==> src/rtl/ws2812_pkg.sv <==
// Shared command encoding and sequencer state type for the WS2812 transmit path.
// The encoder imports the same command constants so both sides agree on the symbol codes.
package ws2812_pkg;

  localparam int PIXEL_W = 24;

  localparam logic [1:0] CMD_IDLE  = 2'b00;
  localparam logic [1:0] CMD_TX    = 2'b01;
  localparam logic [1:0] CMD_RESET = 2'b10;

  typedef enum logic [1:0] {
    ST_IDLE,
    ST_TX,
    ST_STALL,
    ST_LATCH
  } seq_state_t;

endpackage

==> src/rtl/ws2812_pixel_hold.sv <==
// One-entry valid/ready buffer holding the next pixel word and its end-of-frame flag.
// The ready output stays low until the first clock after reset release.
module ws2812_pixel_hold
  import ws2812_pkg::*;
(
  input  logic               clk,
  input  logic               rst_n,
  input  logic [PIXEL_W-1:0] in_data,
  input  logic               in_last,
  input  logic               in_valid,
  output logic               in_ready,
  input  logic               take,
  output logic [PIXEL_W-1:0] hold_data,
  output logic               hold_last,
  output logic               hold_valid
);

  logic armed;

  assign in_ready = armed && !hold_valid;

  always_ff @(posedge clk or negedge rst_n) begin
    if (!rst_n) begin
      armed      <= 1'b0;
      hold_valid <= 1'b0;
    end else begin
      armed <= 1'b1;
      if (in_valid && in_ready) begin
        hold_valid <= 1'b1;
      end else if (take) begin
        hold_valid <= 1'b0;
      end
    end
  end

  // Payload is only meaningful while hold_valid is set, so it carries no reset.
  always_ff @(posedge clk) begin
    if (in_valid && in_ready) begin
      hold_data <= in_data;
      hold_last <= in_last;
    end
  end

endmodule

==> src/rtl/ws2812_frame_sequencer.sv <==
// Feeds GRB pixel words MSB-first into the unipolar RZ encoder, one bit per CMD_TX symbol,
// and closes each frame with a run of RESET_BITS CMD_RESET symbols.
module ws2812_frame_sequencer
  import ws2812_pkg::*;
#(
  parameter int RESET_BITS = 64
) (
  input  logic        clk,
  input  logic        rst_n,
  input  logic [23:0] pix_data,
  input  logic        pix_last,
  input  logic        pix_valid,
  output logic        pix_ready,
  input  logic        enc_cmd_req,
  input  logic        enc_data_req,
  output logic [1:0]  enc_cmd,
  output logic        enc_databit,
  output logic        busy,
  output logic        frame_done,
  output logic        underrun,
  input  logic        underrun_clr
);

  localparam logic [9:0] LATCH_INIT = 10'(RESET_BITS - 1);
  localparam logic [4:0] TOP_BIT    = 5'(PIXEL_W - 1);

  seq_state_t         state;
  logic [PIXEL_W-1:0] shreg;
  logic               shreg_last;
  logic [4:0]         bit_cnt;
  logic [9:0]         latch_cnt;
  logic [PIXEL_W-1:0] hold_data;
  logic               hold_last;
  logic               hold_valid;
  logic               take;
  logic               boundary;

  assign boundary    = (state == ST_TX) && enc_data_req && (bit_cnt == 5'd0);
  assign enc_databit = (state == ST_TX) && shreg[PIXEL_W-1];

  // The hold buffer empties into shreg on the same edge the state machine consumes it.
  always_comb begin
    take = 1'b0;
    case (state)
      ST_IDLE, ST_STALL: take = hold_valid;
      ST_TX:             take = boundary && !shreg_last && hold_valid;
      default:           take = 1'b0;
    endcase
  end

  ws2812_pixel_hold u_hold (
    .clk        (clk),
    .rst_n      (rst_n),
    .in_data    (pix_data),
    .in_last    (pix_last),
    .in_valid   (pix_valid),
    .in_ready   (pix_ready),
    .take       (take),
    .hold_data  (hold_data),
    .hold_last  (hold_last),
    .hold_valid (hold_valid)
  );

  always_ff @(posedge clk) begin
    if (take) begin
      shreg      <= hold_data;
      shreg_last <= hold_last;
    end else if ((state == ST_TX) && enc_data_req) begin
      shreg <= {shreg[PIXEL_W-2:0], 1'b0};
    end
  end

  always_ff @(posedge clk or negedge rst_n) begin
    if (!rst_n) begin
      state      <= ST_IDLE;
      bit_cnt    <= 5'd0;
      latch_cnt  <= 10'd0;
      enc_cmd    <= CMD_IDLE;
      busy       <= 1'b0;
      frame_done <= 1'b0;
      underrun   <= 1'b0;
    end else begin
      frame_done <= 1'b0;
      if (underrun_clr) begin
        underrun <= 1'b0;
      end
      case (state)
        ST_IDLE, ST_STALL: begin
          if (hold_valid) begin
            state   <= ST_TX;
            bit_cnt <= TOP_BIT;
            enc_cmd <= CMD_TX;
            busy    <= 1'b1;
          end
        end
        ST_TX: begin
          if (enc_data_req) begin
            bit_cnt <= bit_cnt - 5'd1;
            if (bit_cnt == 5'd0) begin
              if (shreg_last) begin
                state     <= ST_LATCH;
                latch_cnt <= LATCH_INIT;
                enc_cmd   <= CMD_RESET;
              end else if (hold_valid) begin
                bit_cnt <= TOP_BIT;
              end else begin
                // Set placed after the clear so it wins in the same cycle.
                state    <= ST_STALL;
                enc_cmd  <= CMD_IDLE;
                underrun <= 1'b1;
              end
            end
          end
        end
        ST_LATCH: begin
          if (enc_cmd_req) begin
            latch_cnt <= latch_cnt - 10'd1;
            if (latch_cnt == 10'd0) begin
              state      <= ST_IDLE;
              enc_cmd    <= CMD_IDLE;
              busy       <= 1'b0;
              frame_done <= 1'b1;
            end
          end
        end
        default: state <= ST_IDLE;
      endcase
    end
  end

endmodule
==> config.mk <==
export PLATFORM = ihp-sg13g2
export DESIGN_NAME = ws2812_frame_sequencer
export DESIGN_NICKNAME = d
export VERILOG_FILES = /design/src/rtl/ws2812_pkg.sv /design/src/rtl/ws2812_pixel_hold.sv /design/src/rtl/ws2812_frame_sequencer.sv
export SDC_FILE = /design/constraint.sdc
export NUM_CORES = 1
export LEC_CHECK = 0
export BUFFER_PORTS_ARGS = -buffer_cell sg13g2_buf_2
export CAP_MARGIN = 20
export CORE_UTILIZATION = 64
export CTS_BUF_LIST = sg13g2_buf_8 sg13g2_buf_16
export CTS_CLUSTER_DIAMETER = 200
export DETAILED_ROUTE_END_ITERATION = 16
export PLACE_DENSITY = 0.95
export SLEW_MARGIN = 20
export SYNTH_ARGS = -nofsm -noshare
export SYNTH_HDL_FRONTEND = slang
export SYNTH_HIERARCHICAL = 1
export SYNTH_SLANG_ARGS = --single-unit
export TNS_END_PERCENT = 5
==> constraint.sdc <==
create_clock -name clk -period 1.89 [get_ports clk]
set_input_delay 0.378 -clock clk [delete_from_list [all_inputs] [get_ports clk]]
set_output_delay 0.378 -clock clk [all_outputs]
set_load 0.02 [all_outputs]
==> ihp-sg13g2_excerpts/config.mk <==
# Some lines of ihp-sg13g2/config.mk
# A value set with ?= is a default, which the design's own settings replace.
export DONT_USE_CELLS += \
sg13g2_lgcp_1 \
sg13g2_sighold \
sg13g2_slgcp_1 \
sg13g2_dfrbp_2
export MIN_ROUTING_LAYER    ?= Metal2
export MAX_ROUTING_LAYER    ?= Metal5
==> ihp-sg13g2_excerpts/tech.lef <==
# Some lines of ihp-sg13g2/lef/sg13g2_tech.lef
LAYER Metal2
  TYPE ROUTING ;
  DIRECTION VERTICAL ;
  PITCH 0.48 ;
  WIDTH 0.20 ;
END Metal2
LAYER Metal3
  TYPE ROUTING ;
  DIRECTION HORIZONTAL ;
  PITCH 0.42 ;
  WIDTH 0.20 ;
END Metal3
LAYER Metal4
  TYPE ROUTING ;
  DIRECTION VERTICAL ;
  PITCH 0.48 ;
  WIDTH 0.20 ;
END Metal4
LAYER Metal5
  TYPE ROUTING ;
  DIRECTION HORIZONTAL ;
  PITCH 0.42 ;
  WIDTH 0.20 ;
END Metal5
# Some lines of ihp-sg13g2/lef/sg13g2_stdcell.lef
SITE CoreSite
  CLASS CORE ;
  SIZE 0.48 BY 3.78 ;
END CoreSite
==> ihp-sg13g2_excerpts/setRC.tcl <==
# Some lines of ihp-sg13g2/setRC.tcl
# Resistance in kohm and capacitance in pF, per um of wire. Final timing uses extracted values instead.
set_layer_rc -layer Metal2 -resistance 2.53519E-03 -capacitance 1.69121E-04
set_layer_rc -layer Metal3 -resistance 1.54329E-03 -capacitance 1.82832E-04
set_layer_rc -layer Metal4 -resistance 6.31424E-04 -capacitance 1.66454E-04
set_layer_rc -layer Metal5 -resistance 6.84051E-04 -capacitance 8.57431E-05
set_wire_rc -signal -resistance 2.07259E-03 -capacitance 1.73072E-04
set_wire_rc -clock -resistance 2.48603E-03 -capacitance 1.44812E-04
==> ihp-sg13g2_excerpts/cells.lib <==
/* Parts of the Liberty data used for synthesis and timing (excerpt, values as in the source). It
   holds, for a selection of cell families, the type with the most instances after synthesis of run
   1. Some cells of the worst setup path after layout of run 1 are included. Delay tables are given
   for some arcs of that path, cut to the rows and columns near its slews and loads. The other
   tables are samples, cut to their first index points. Other cells, attributes and tables are
   omitted. */
/* ihp-sg13g2/lib/sg13g2_stdcell_typ_1p20V_25C.lib */
library (sg13g2_stdcell_typ_1p20V_25C) {
  delay_model : table_lookup;
  capacitive_load_unit (1,pf);
  leakage_power_unit : "1pW";
  time_unit : "1ns";
  voltage_unit : "1V";
  input_threshold_pct_fall : 50;
  input_threshold_pct_rise : 50;
  nom_temperature : 25;
  nom_voltage : 1.2;
  output_threshold_pct_fall : 50;
  output_threshold_pct_rise : 50;
  slew_lower_threshold_pct_fall : 20;
  slew_lower_threshold_pct_rise : 20;
  slew_upper_threshold_pct_fall : 80;
  slew_upper_threshold_pct_rise : 80;
  operating_conditions (sg13g2_stdcell_typ_1p20V_25C) {
    process : 1;
    temperature : 25;
    voltage : 1.2;
  }
  power_lut_template (POWER_7x7ds1) {
    variable_1 : input_transition_time;
    variable_2 : total_output_net_capacitance;
  }
  lu_table_template (TIMING_DELAY_7x7ds1) {
    variable_1 : input_net_transition;
    variable_2 : total_output_net_capacitance;
  }
  power_lut_template (passive_POWER_7x1ds1) {
    variable_1 : input_transition_time;
  }
  cell (sg13g2_buf_1) {
    area : 7.2576;
    pin (X) {
      direction : "output";
      function : "A";
      timing () {
        related_pin : "A";
        timing_sense : positive_unate;
        timing_type : combinational;
        cell_rise (TIMING_DELAY_7x7ds1) {
          index_1 ("0.0966, 0.174, 0.3294");
          index_2 ("0.0234, 0.039, 0.0648");
          values ( \
            "0.149228, 0.192875, 0.26469", \
            "0.170779, 0.214343, 0.286279", \
            "0.202704, 0.246186, 0.317797" \
          );
        }
      }
    }
    pin (A) {
      direction : "input";
      capacitance : 0.00226339;
    }
  }
  cell (sg13g2_buf_2) {
    area : 9.072;
    pin (X) {
      direction : "output";
      function : "A";
      timing () {
        related_pin : "A";
        timing_sense : positive_unate;
        timing_type : combinational;
        cell_fall (TIMING_DELAY_7x7ds1) {
          index_1 ("0.0186, 0.0966");
          index_2 ("0.001, 0.0468");
          values ( \
            "0.0610477, 0.122568", \
            "0.0973287, 0.160149" \
          );
        }
      }
    }
    pin (A) {
      direction : "input";
      capacitance : 0.00261926;
    }
  }
  cell (sg13g2_dfrbpq_1) {
    area : 48.9888;
    cell_leakage_power : 510.516;
    pin (Q) {
      direction : "output";
      function : "IQ";
      timing () {
        related_pin : "CLK";
        timing_sense : non_unate;
        timing_type : rising_edge;
        cell_rise (TIMING_DELAY_7x7ds1) {
          index_1 ("0.0186, 0.0966, 0.174");
          index_2 ("0.039, 0.0648");
          values ( \
            "0.264872, 0.336742", \
            "0.303134, 0.374646", \
            "0.328671, 0.400172" \
          );
        }
      }
    }
    pin (CLK) {
      direction : "input";
      capacitance : 0.00276968;
      internal_power () {
        rise_power (passive_POWER_7x1ds1) {
          index_1 ("0.0186, 0.0966, 0.174");
          values ( \
            "0.0110468, 0.0106605, 0.0106869" \
          );
        }
      }
    }
    pin (D) {
      direction : "input";
      capacitance : 0.00141962;
    }
    pin (RESET_B) {
      direction : "input";
      capacitance : 0.00508666;
    }
    ff (IQ,IQN) {
      clear : "RESET_B'";
      clocked_on : "CLK";
      next_state : "D";
    }
  }
  cell (sg13g2_mux2_1) {
    area : 18.144;
    cell_leakage_power : 246.339;
    pin (X) {
      direction : "output";
      function : "(!S*A0)+(S*A1)";
      internal_power () {
        related_pin : "S";
        rise_power (POWER_7x7ds1) {
          index_1 ("0.0186, 0.0966");
          index_2 ("0.001, 0.0234, 0.039");
          values ( \
            "0.00907677, 0.00945737, 0.00948487", \
            "0.00898543, 0.00934673, 0.00940513" \
          );
        }
      }
    }
    pin (A0) {
      direction : "input";
      capacitance : 0.00278055;
    }
    pin (A1) {
      direction : "input";
      capacitance : 0.00288461;
    }
    pin (S) {
      direction : "input";
      capacitance : 0.00505031;
    }
  }
  cell (sg13g2_nand3b_1) {
    area : 12.7008;
    cell_leakage_power : 134.524;
    pin (Y) {
      direction : "output";
      function : "!(!A_N*B*C)";
    }
    pin (A_N) {
      direction : "input";
      capacitance : 0.00222256;
    }
    pin (B) {
      direction : "input";
      capacitance : 0.00297309;
    }
    pin (C) {
      direction : "input";
      capacitance : 0.00298984;
    }
  }
  cell (sg13g2_nor2b_1) {
    area : 9.072;
    pin (Y) {
      direction : "output";
      function : "!(A+!B_N)";
      timing () {
        related_pin : "A";
        timing_sense : negative_unate;
        timing_type : combinational;
        cell_fall (TIMING_DELAY_7x7ds1) {
          index_1 ("0.0966, 0.174, 0.3294");
          index_2 ("0.001, 0.0234");
          values ( \
            "0.0430792, 0.119788", \
            "0.0544813, 0.15415", \
            "0.0687593, 0.205549" \
          );
        }
      }
    }
    pin (A) {
      direction : "input";
      capacitance : 0.00292348;
    }
    pin (B_N) {
      direction : "input";
      capacitance : 0.00226593;
    }
  }
  cell (sg13g2_nor3_1) {
    area : 9.072;
    cell_leakage_power : 95.0841;
    pin (Y) {
      direction : "output";
      function : "!(A+B+C)";
    }
    pin (A) {
      direction : "input";
      capacitance : 0.00301098;
    }
    pin (B) {
      direction : "input";
      capacitance : 0.00302226;
    }
    pin (C) {
      direction : "input";
      capacitance : 0.00289876;
    }
  }
  cell (sg13g2_o21ai_1) {
    area : 9.072;
    cell_leakage_power : 126.64;
    pin (Y) {
      direction : "output";
      function : "!((A1+A2)*B1)";
    }
    pin (A1) {
      direction : "input";
      capacitance : 0.00337155;
    }
    pin (A2) {
      direction : "input";
      capacitance : 0.0033406;
    }
    pin (B1) {
      direction : "input";
      capacitance : 0.00320963;
    }
  }
}
Use of the excerpt's cells after synthesis of run 1:

Instances and area
* dfrbpq_1: count 74, area of all instances 3625.2 sq um
* mux2_1: count 51, area of all instances 925.3 sq um
* nor3_1: count 50, area of all instances 453.6 sq um
* o21ai_1: count 40, area of all instances 362.9 sq um
* nand3b_1: count 26, area of all instances 330.2 sq um
* buf_1: count 14, area of all instances 101.6 sq um
* buf_2: count 10, area of all instances 90.7 sq um
* nor2b_1: count 4, area of all instances 36.3 sq um
* other types (27): count 140, area of all instances 1400.5 sq um
* all cells: count 409, area of all instances 7326.4 sq um

Slew, load and delay along the final worst setup path of run 1:

With extracted wires. A load is pins plus wire; the timer also models wire resistance, so a delay can differ from the table's value at that load.

* path kind: register -> output
* clock arrival at the launching flip-flop: 0.2883 ns

Arcs
* dfrbpq_1: timing arc CLK -> Q, transitions rise -> rise, wire delay to the input 0.0000 ns, input transition 0.0271 ns, output load 0.0413 pF, arc delay 0.2751 ns
* buf_1: timing arc A -> X, transitions rise -> rise, wire delay to the input 0.0004 ns, input transition 0.1723 ns, output load 0.0525 pF, arc delay 0.2506 ns
* buf_1: timing arc A -> X, transitions rise -> rise, wire delay to the input 0.0002 ns, input transition 0.2187 ns, output load 0.0318 pF, arc delay 0.2033 ns
* nor2b_1: timing arc A -> Y, transitions rise -> fall, wire delay to the input 0.0003 ns, input transition 0.1363 ns, output load 0.0040 pF, arc delay 0.0606 ns
* buf_2: timing arc A -> X, transitions fall -> fall, wire delay to the input 0.0000 ns, input transition 0.0403 ns, output load 0.0225 pF, arc delay 0.1000 ns

* data arrival time: 1.1792 ns
* required time: 1.5120 ns
* slack: 0.3328 ns

==> results.py, run 1 <==
metrics = {
    "outcome": {
        "violations": "fanout limit",
        "status": "finished with violations",
    },
    "hold_path": {
        "min_path_cells": 2,
        "min_from": "pix_data[13]",
        "hold_end": "u_hold/hold_data[13]",
        "hp-class": "input port to register",
    },
    "floorplan": {
        "core_area_mm2": 0.0109,
        "tap_cells": 0,
        "start_util_pct": 67.4,
        "io_pins": 38,
        "dieHeight_um": 142,
        "dieArea_mm2": 0.0202,
        "row_count": 27,
        "die_w_um": 142,
    },
    "clock_network": {
        "cts_max_level": 4,
        "cts_setup_buffers": 0,
        "postCtsHoldBufs": 0,
        "cts-root-buf": "buf_8",
        "clkTransAtPathRegs_ns": 0.03,
        "cts_buffers": 17,
        "clock-sinks": 74,
        "post_cts_resized": 0,
        "clockBufferDepth": 2,
        "cts_tree": "built",
        "clk_latency_ns": 0.29,
    },
    "power": {
        "pwr-share-seq_pct": 49.5,
        "power_frac_comb_pct": 25.1,
        "switching_share_pct": 27.0,
        "vdd_drop_max_mv": 12.3,
        "p_sw_uw": 1920,
        "clkPwrFrac_pct": 25.4,
        "p_per_area_mw_per_mm2": 807,
        "p_leak_uw": 0.205,
        "p_int_uw": 5190,
    },
    "routing": {
        "vias": 3785,
        "drt-pass1-iter-count": 5,
        "route.metal4.wl_um": 1410,
        "wl_metal2_um": 7770,
        "wl_metal3_um": 6130,
        "wl_um": 15300,
        "drc": 0,
        "postRouteAntennaNets": 0,
        "wl_per_cell_um": 28.9,
        "initialDrtViolationCount": 685,
        "vias_per_cell": 7.14,
    },
    "global_route": {
        "grtUsageTotal_pct": 10.8,
        "antenna_found_initial": 0,
        "overflow": 0,
        "grt_max_degree": 17,
        "grt_pass1_wl_um": 24600,
        "grt_pass1_vias": 3665,
    },
    "timing": {
        "tightest_slew_ns": 0.408,
        "fin_ws_ns": 0.333,
        "maxSlewHeadroom_pct": 83.7,
        "hold_viol": 0,
        "post-route-period-util_pct": 82.4,
        "setup_viol": 0,
        "finClkSkew_ns": 0.00274,
        "rsz0062_at_grt": "false",
        "finalSetupTns_ns": 0,
        "drv_fanout": 1,
        "finalCriticalPeriod_ns": 1.56,
        "drv_slew": 0,
        "max_freq_mhz": 642,
    },
    "cells_and_area": {
        "n_antenna_cell": 0,
        "nFillCells": 374,
        "drive_above_1_share_pct": 13.4,
        "final_cell_area_mm2": 0.00882,
        "final_nets": 557,
        "synthToLayoutAreaGrowth_pct": 20.4,
    },
    "yosys": {
        "yosysTopAreaCellShare_pct": 49.5,
        "synth_seq_cells": 74,
        "yosys-top-cells-area": "dfrbpq_1 (49%), mux2_1 (13%), nor3_1 (6.2%), o21ai_1 (5.0%), nand3b_1 (4.5%)",
        "yosys-top-cells-count": "dfrbpq_1 (74), mux2_1 (51), nor3_1 (50)",
        "synth_largest_area_cell": "dfrbpq_1",
        "synth_cell_types": 35,
        "synth_area_mm2": 0.00733,
        "yosysSeqAreaShare_pct": 49.5,
        "syn_inst": 409,
        "yosys_warnings": 4,
        "synth.avg_cell_area_um2": 17.9,
        "yosys_most_used_dff": "dfrbpq_1",
        "synth_most_common_cell": "dfrbpq_1",
    },
    "critical_path": {
        "cpPeakStageDelay_ns": 0.28,
        "path_common_cell": "buf_1",
        "crit_chain": "buf_1, buf_1, nor2b_1, buf_2",
        "crit_fanout": 8,
        "critPathCaptureType": "primary output",
        "reg2reg_depth": 7,
        "cp.arrival_ns": 1.18,
        "required_ns": 1.51,
        "r2r-start": "state[0]",
        "crit_type": "register to primary output",
        "worstReg2RegEnd": "shreg[19]",
        "reg2reg_setup_slack_ns": 0.36,
        "start_kind": "register",
        "crit_slowest_cell": "dfrbpq_1",
    },
    "run": {
        "drv_cap": 0,
    },
    "place": {
        "gp_congestion": 0.471,
        "portBuffers": 37,
        "dp_hpwl_um": 9830,
        "placed_area_mm2": 0.00804,
        "pre_cts_ws_ns": 0.447,
    },
}
==> metal layers <==
metal	vias to the layer above	share of wire, %	track usage [%]
Metal5	-	0.091	0
Metal4	4	9.2	0.738
Metal3	260	40	14.9
Metal2	1785	51	29.6
Metal1	1736	-	-
==> sequential cells by signal (all words and copies together) (netlist names) <==
name,count
shreg,24
u_hold/hold_data,24
latch_cnt,10
bit_cnt,5
enc_cmd,2
state,2
busy,1
frame_done,1
shreg_last,1
u_hold/armed,1
u_hold/hold_last,1
u_hold/hold_valid,1
underrun,1
==> cell families after synthesis <==
logic type | synth area share [%]
simple gates | 24.5
flops | 49.5
compound gates | 8.12
mux | 12.9
buf+inv | 4.63
other cells | 0.198
xor+xnor | 0.198
==> power groups by stage <==
stage | logic (uW) | clock network, uW | registers, uW
global route | 1940 | 1880 | 3590
global placement | 1560 | 0 | 3460
CTS | 1750 | 1820 | 3510
finish | 1790 | 1810 | 3520
detailed placement | 1650 | 0 | 3510
floorplan | 1350 | 0 | 3360
==> per-stage QoR <==
step | power (uW) | utilization [%] | cells | hold WS (ns)
detailed placement | 5160 | 73.9 | 507 | 0.279
CTS | 7080 | 81.1 | 530 | 0.270
finish | 7110 | 81.1 | 530 | 0.279
global route | 7420 | 81.1 | 530 | 0.256
global placement | 5020 | 73.9 | 507 | 0.276
floorplan | 4710 | - | 458 | 0.267
==> worst max path at each step <==
stage	endpoint	startpoint	slack (ns)
after CTS	pix_ready	u_hold/hold_valid	0.36
final	pix_ready	u_hold/hold_valid	0.33
after global placement	shreg[23]	enc_data_req	0.52
after floorplan	state[1]	enc_data_req	0.80
after detailed placement	shreg[16]	enc_data_req	0.45
after global routing	shreg[19]	state[0]	0.22
==> cell usage in the layout, fill, tap and decap left out, types with 2 or more instances in the layout <==
cell type / netlist / layout
dfrbpq_1: 74 / 74
mux2_1: 51 / 51
tiehi: 2 / 51
nor3_1: 50 / 50
o21ai_1: 40 / 40
buf_2: 10 / 40
buf_1: 14 / 38
nor2_1: 34 / 34
nand3b_1: 26 / 26
nor4_1: 25 / 25
buf_16: 0 / 16
inv_1: 9 / 15
a21oi_1: 11 / 11
nand2b_1: 6 / 6
nor4_2: 5 / 5
and2_1: 5 / 5
a22oi_1: 5 / 5
nand2_1: 5 / 5
a21o_1: 5 / 5
nor2b_1: 4 / 4
nand2_2: 3 / 3
or2_1: 3 / 3
nand3_1: 3 / 3
nand4_1: 3 / 3
and3_1: 2 / 2
==> worst max-delay path, delay by kind of cell (launching register included) <==
kind / cells / cell delay [ns]
flip-flops: 1 / 0.28
buffers and inverters: 3 / 0.55
AND/OR/NAND/NOR: 1 / 0.06
==> layout make-up <==
class	count	area [um^2]	area share, %
Clock buffer	17	749	8.50
Clock inverter	6	32.7	0.370
Inverter	10	56.2	0.638
Multi-Input combinational cell	294	3350	38.0
Sequential cell	74	3630	41.1
Tie cell	51	370	4.20
Timing Repair Buffer	78	639	7.24
(Power assumes the default switching activity.)
==> run 2: changes to the inputs <==
- ABC_AREA: default -> 1
- CORE_UTILIZATION: 64 -> 53
- PLACE_DENSITY: 0.95 -> 0.89
- clock period: 1.89 -> 1.3 ns (I/O delays scaled with it)
==> run 2 against run 1 <==
Net effect: the flow still finishes with violations (fanout limit); total power rose by 44%; utilization fell by 14 points; largest power group unchanged; final area decreased by 5.6%; worst setup slack lost 0.32 ns; non-clock buffer count grew 6; global-route usage decreased by 3.4 points.
==> results.py, run 2 <==
metrics = {
    "clock_network": {
        "clk_latency_ns": 0.29,
        "cts_tree": "built",
        "cts_buffers": 17,
        "cts-root-buf": "buf_8",
        "clockBufferDepth": 2,
        "cts_max_level": 4,
        "clock-sinks": 74,
        "postCtsHoldBufs": 0,
        "clkTransAtPathRegs_ns": 0.03,
    },
    "yosys": {
        "yosys-top-cells-area": "dfrbpq_1 (54%), nand2_1 (8.4%), a21oi_2 (7.8%), nand3_1 (3.9%), nand2_2 (3.7%)",
        "syn_inst": 390,
        "synth_seq_cells": 74,
        "synth_largest_area_cell": "dfrbpq_1",
        "synth.avg_cell_area_um2": 17.2,
        "synth_area_mm2": 0.00673,
        "yosysTopAreaCellShare_pct": 53.9,
        "synth_cell_types": 28,
        "yosys_warnings": 4,
        "yosys_most_used_dff": "dfrbpq_1",
        "yosys-top-cells-count": "nand2_1 (78), dfrbpq_1 (74), a21oi_2 (36)",
        "synth_most_common_cell": "nand2_1",
        "yosysSeqAreaShare_pct": 53.9,
    },
    "floorplan": {
        "core_area_mm2": 0.0123,
        "dieArea_mm2": 0.0218,
        "io_pins": 38,
        "die_w_um": 148,
        "start_util_pct": 54.6,
        "tap_cells": 0,
        "row_count": 29,
        "dieHeight_um": 148,
    },
    "cells_and_area": {
        "drive_above_1_share_pct": 28.4,
        "final_cell_area_mm2": 0.00832,
        "final_common_cell": "nand2_1",
        "final_nets": 555,
        "final_cells": 528,
        "synthToLayoutAreaGrowth_pct": 23.7,
        "utilization_pct": 67.6,
        "n_antenna_cell": 0,
        "layout_common_cells": "nand2_1 (77), dfrbpq_1 (71), tiehi (51)",
        "top_regs": "shreg (24), u_hold/hold_data (24), latch_cnt (10)",
    },
    "critical_path": {
        "cpPeakStageDelay_ns": 0.19,
        "cp.arrival_ns": 1.45,
        "start_kind": "register",
        "cp.depth": 9,
        "cp_num_buf_inv": 3,
        "crit_slowest_cell": "dfrbpq_2",
        "reg2reg_depth": 9,
        "crit_chain": "nor2_2, nand3b_1, buf_1, buf_2, o21ai_1, nand2_2, buf_1, o21ai_1, nand2_1",
        "crit_fanout": 4,
        "critPathCaptureType": "register",
        "crit_family": "simple AND/OR/NAND/NOR gates",
        "required_ns": 1.46,
        "crit_type": "register to register",
    },
    "power": {
        "p_sw_uw": 2880,
        "p_leak_uw": 0.321,
        "p_int_uw": 7400,
        "vdd_drop_max_mv": 12.8,
        "clkPwrFrac_pct": 25.2,
        "pwr-share-seq_pct": 46.4,
        "switching_share_pct": 28.0,
        "p_per_area_mw_per_mm2": 1240,
        "total_power_uw": 10300,
        "power_frac_comb_pct": 28.4,
    },
    "global_route": {
        "overflow": 0,
        "grt_pass1_vias": 2964,
        "antenna_found_initial": 0,
        "grtUsageTotal_pct": 7.46,
        "grt_pass1_wl_um": 18200,
        "grt_max_degree": 17,
    },
    "place": {
        "dp_hpwl_um": 8360,
        "dp_cells": 494,
        "gp_congestion": 0.482,
        "pre_cts_ws_ns": -0.208,
        "portBuffers": 37,
        "placed_area_mm2": 0.00733,
    },
    "timing": {
        "tightest_slew_ns": 0.245,
        "drv_fanout": 1,
        "fin_ws_ns": 0.0164,
        "finalCriticalPeriod_ns": 1.28,
        "rsz0062_at_grt": "true",
        "drv_slew": 0,
        "finClkSkew_ns": 0.00362,
        "max_freq_mhz": 779,
        "post-route-period-util_pct": 98.7,
        "maxSlewHeadroom_pct": 90.2,
        "hold_viol": 0,
        "setup_viol": 0,
    },
    "routing": {
        "postRouteAntennaNets": 0,
        "drc": 0,
        "wl_per_cell_um": 21.7,
        "drt-pass1-iter-count": 4,
        "vias_per_cell": 5.53,
        "wl_um": 11500,
        "vias": 2920,
        "initialDrtViolationCount": 192,
    },
    "run": {
        "drv_cap": 0,
    },
    "hold_path": {
        "hp-class": "input port to register",
        "min_path_cells": 3,
    },
    "outcome": {
        "status": "finished with violations",
        "violations": "fanout limit",
    },
}
## run 2: cell types whose count changed after synthesis, sizes merged, moves of 4 or more
| cell | before | now |
|---|---|---|
| a21o | 5 | 1 |
| a21oi | 11 | 54 |
| and2 | 5 | 0 |
| buf | 29 | 18 |
| inv | 10 | 33 |
| mux2 | 52 | 0 |
| nand2 | 8 | 101 |
| nand2b | 7 | 1 |
| nand3 | 3 | 29 |
| nand3b | 26 | 1 |
| nor3 | 50 | 6 |
| nor4 | 30 | 0 |
| o21ai | 40 | 23 |
## run 2: kinds of logic after synthesis
logic type / share of synthesized area, %
DFF: 53.9
buffers and inverters: 9.31
other: 0.216
and+or+nand+nor: 22.4
AOI/OAI and AO/OA: 14.1
## run 2: routing by layer
layer / wire length, um / up-vias / part of all wire [%] / track usage (%)
Metal4: 474 / 0 / 4.1 / 0
Metal5: 0 / - / 0 / 0
Metal3: 4290 / 74 / 37 / 10.1
Metal2: 6700 / 1288 / 58 / 21.1
Metal1: - / 1558 / - / -
## run 2: what timing repair did
item / in CTS / in global routing
setup endpoints to repair: 14 / 44
setup buffers: 1 / 10
pin swaps: 0 / 6
resized for setup: 7 / 18
## run 2: path summary, 6_finish.rpt
| kind | start | endpoint | slack [ns] |
|---|---|---|---|
| setup reg to reg | bit_cnt[1] | latch_cnt[5] | 0.02 |
| setup / recovery | bit_cnt[1] | latch_cnt[5] | 0.02 |
| max in group asynchronous | rst_n | latch_cnt[6] | 0.80 |
| hold / removal | pix_data[13] | u_hold/hold_data[13] | 0.14 |
| min in group asynchronous | rst_n | latch_cnt[9] | 0.20 |
| hold reg to reg | enc_cmd[1] | enc_cmd[1] | 0.29 |
## run 2: worst min-delay path, stage by stage
cell,delay (ns)
buf_2,0.06
nand3_1,0.04
nand2_1,0.04
## run 2: power by group through the flow
stage	combinational (uW)	sequential, uW	clock (uW)
floorplan	2260	4680	0
finish	2920	4770	2590
CTS	2730	4760	2630
detailed placement	2600	4780	0
global placement	2460	4750	0
global route	3220	4840	2740
## run 2: cell type report
| cell class | instances | area, um^2 |
|---|---|---|
| multi-input cells | 263 | 2490 |
| clock inverters | 6 | 32.7 |
| clock buffers | 17 | 749 |
| inverters | 33 | 209 |
| fillers | 555 | 3990 |
| flip-flops and latches | 74 | 3630 |
| tie cells | 51 | 370 |
| repair buffers | 84 | 846 |
## run 2: through the flow
step                setup TNS (ns)  hold WS [ns]
CTS                              0         0.119
global route                -0.929         0.115
global placement                 0         0.276
detailed placement           -1.51         0.285
finish                           0         0.136
floorplan                        0         0.267
==> run 3: changes to the inputs <==
- CORE_ASPECT_RATIO: default -> 0.6
- MAX_ROUTING_LAYER: default -> Metal4
==> run 3 against run 2 <==
Net effect: the run still ends with fanout limit unresolved; total power shrank 2.4%; die area grew 1.2%; sequential power about the same; first-iteration DRC count is 42% lower; critical endpoint is now latch_cnt[1].
==> results.py, run 3 (synthesis gave the netlist of run 2 again) <==
metrics = {
    "hold_path": {
        "min_from": "pix_data[10]",
        "hp-class": "input port to register",
    },
    "clock_network": {
        "clock-sinks": 74,
        "clockBufferDepth": 2,
        "cts-root-buf": "buf_8",
        "cts_max_level": 4,
        "cts_buffers": 17,
        "clk_latency_ns": 0.29,
        "cts_tree": "built",
        "clkTransAtPathRegs_ns": 0.03,
    },
    "place": {
        "dp_hpwl_um": 8350,
        "portBuffers": 37,
        "gp_congestion": 0.614,
        "dp_cells": 493,
        "pre_cts_ws_ns": 0.0661,
    },
    "critical_path": {
        "crit_fanout": 6,
        "critPathLaunch": "bit_cnt[0]",
        "r2r-start": "bit_cnt[0]",
        "crit_type": "register to register",
        "critPathCaptureType": "register",
        "cp.arrival_ns": 1.38,
        "required_ns": 1.46,
        "start_kind": "register",
    },
    "floorplan": {
        "tap_cells": 0,
        "row_count": 22,
        "core_area_mm2": 0.0121,
        "start_util_pct": 55.8,
        "die_w_um": 180,
        "dieArea_mm2": 0.0221,
        "io_pins": 38,
        "dieHeight_um": 122,
    },
    "timing": {
        "finClkSkew_ns": 0.00440,
        "hold_viol": 0,
        "finalSetupTns_ns": 0,
        "drv_slew": 0,
        "rsz0062_at_grt": "true",
        "max_freq_mhz": 817,
        "post-route-period-util_pct": 94.2,
        "finalCriticalPeriod_ns": 1.22,
        "fin_ws_ns": 0.0759,
        "setup_viol": 0,
        "drv_fanout": 1,
        "maxSlewHeadroom_pct": 90.6,
        "tightest_slew_ns": 0.235,
    },
    "cells_and_area": {
        "final_nets": 544,
        "final_common_cell": "nand2_1",
        "drive_above_1_share_pct": 27.1,
        "synthToLayoutAreaGrowth_pct": 20.8,
        "layout_common_cells": "nand2_1 (78), dfrbpq_1 (74), tiehi (51)",
        "n_antenna_cell": 0,
        "top_regs": "shreg (24), u_hold/hold_data (24), latch_cnt (10)",
        "final_cells": 517,
    },
    "routing": {
        "drc": 0,
        "drt-pass1-iter-count": 4,
        "wl_per_cell_um": 21.7,
        "vias": 2827,
        "vias_per_cell": 5.47,
        "wl_um": 11200,
        "initialDrtViolationCount": 111,
        "postRouteAntennaNets": 0,
    },
    "global_route": {
        "grtUsageTotal_pct": 10.3,
        "overflow": 0,
        "grt_pass1_vias": 3031,
        "grt_max_degree": 17,
        "grt_pass1_wl_um": 18400,
        "antenna_found_initial": 0,
    },
    "power": {
        "p_leak_uw": 0.308,
        "vdd_drop_max_mv": 16.8,
        "p_per_area_mw_per_mm2": 1240,
    },
    "outcome": {
        "status": "finished with violations",
        "violations": "fanout limit",
    },
    "run": {
        "drv_cap": 0,
    },
}
## run 3: cell type report
| cell class | count | area [um^2] |
|---|---|---|
| flip-flops and latches | 74 | 3630 |
| fillers | 570 | 3930 |
| multi-input cells | 263 | 2470 |
| tie cells | 51 | 370 |
| inverters | 33 | 207 |
| clock buffers | 17 | 749 |
| repair buffers | 73 | 668 |
| clock inverters | 6 | 32.7 |
## run 3: worst paths after layout
| kind | endpoint | slack (ns) | cells past startpoint |
|---|---|---|---|
| hold / removal | u_hold/hold_data[10] | 0.13 | 3 |
| max in group asynchronous | bit_cnt[2] | 0.85 | 2 |
| setup / recovery | latch_cnt[1] | 0.08 | 8 |
| setup reg to reg | latch_cnt[1] | 0.08 | 8 |
| min in group asynchronous | frame_done | 0.16 | 1 |
| hold reg to reg | busy | 0.29 | 2 |
## run 3: worst max-delay path: stages, from the launching register on
cell and delay (ns):
dfrbpq_1 0.19, nor2_2 0.08, nand3b_1 0.13, buf_1 0.12, o21ai_1 0.14, nand2_2 0.17
inv_4 0.07, o21ai_1 0.10, a22oi_1 0.09
## run 3: power breakdown
group / internal, uW / switching [uW]
Combinational: 1010 / 1650
Clock: 1850 / 759
Sequential: 4360 / 402
## run 3: routing by layer
metal	part of all wire [%]	GRT usage, %	vias to the layer above	wire length [um]
Metal2	54	19.1	1250	6030
Metal1	-	-	1525	-
Metal3	44	11.4	52	4940
Metal5	0	-	-	0
Metal4	2.3	0	0	254
## run 3: stage by stage
step / cell area [um^2] / hold WS, ns / total power (uW) / utilization [%]
final: 8120 / 0.132 / 10000 / 67.4
after global routing: 8120 / 0.108 / 10600 / 67.4
after CTS: 8100 / 0.121 / 10100 / 67.2
after detailed placement: 7310 / 0.282 / 7380 / 60.7
after global placement: 7310 / 0.280 / 7230 / 60.7
after floorplan: 7080 / 0.267 / 6950 / -
## run 3: repair_timing
action,in CTS,in global routing
setup buffers,0,1
setup endpoints to repair,0,19
gates resized for setup,0,5
hold buffers,0,0
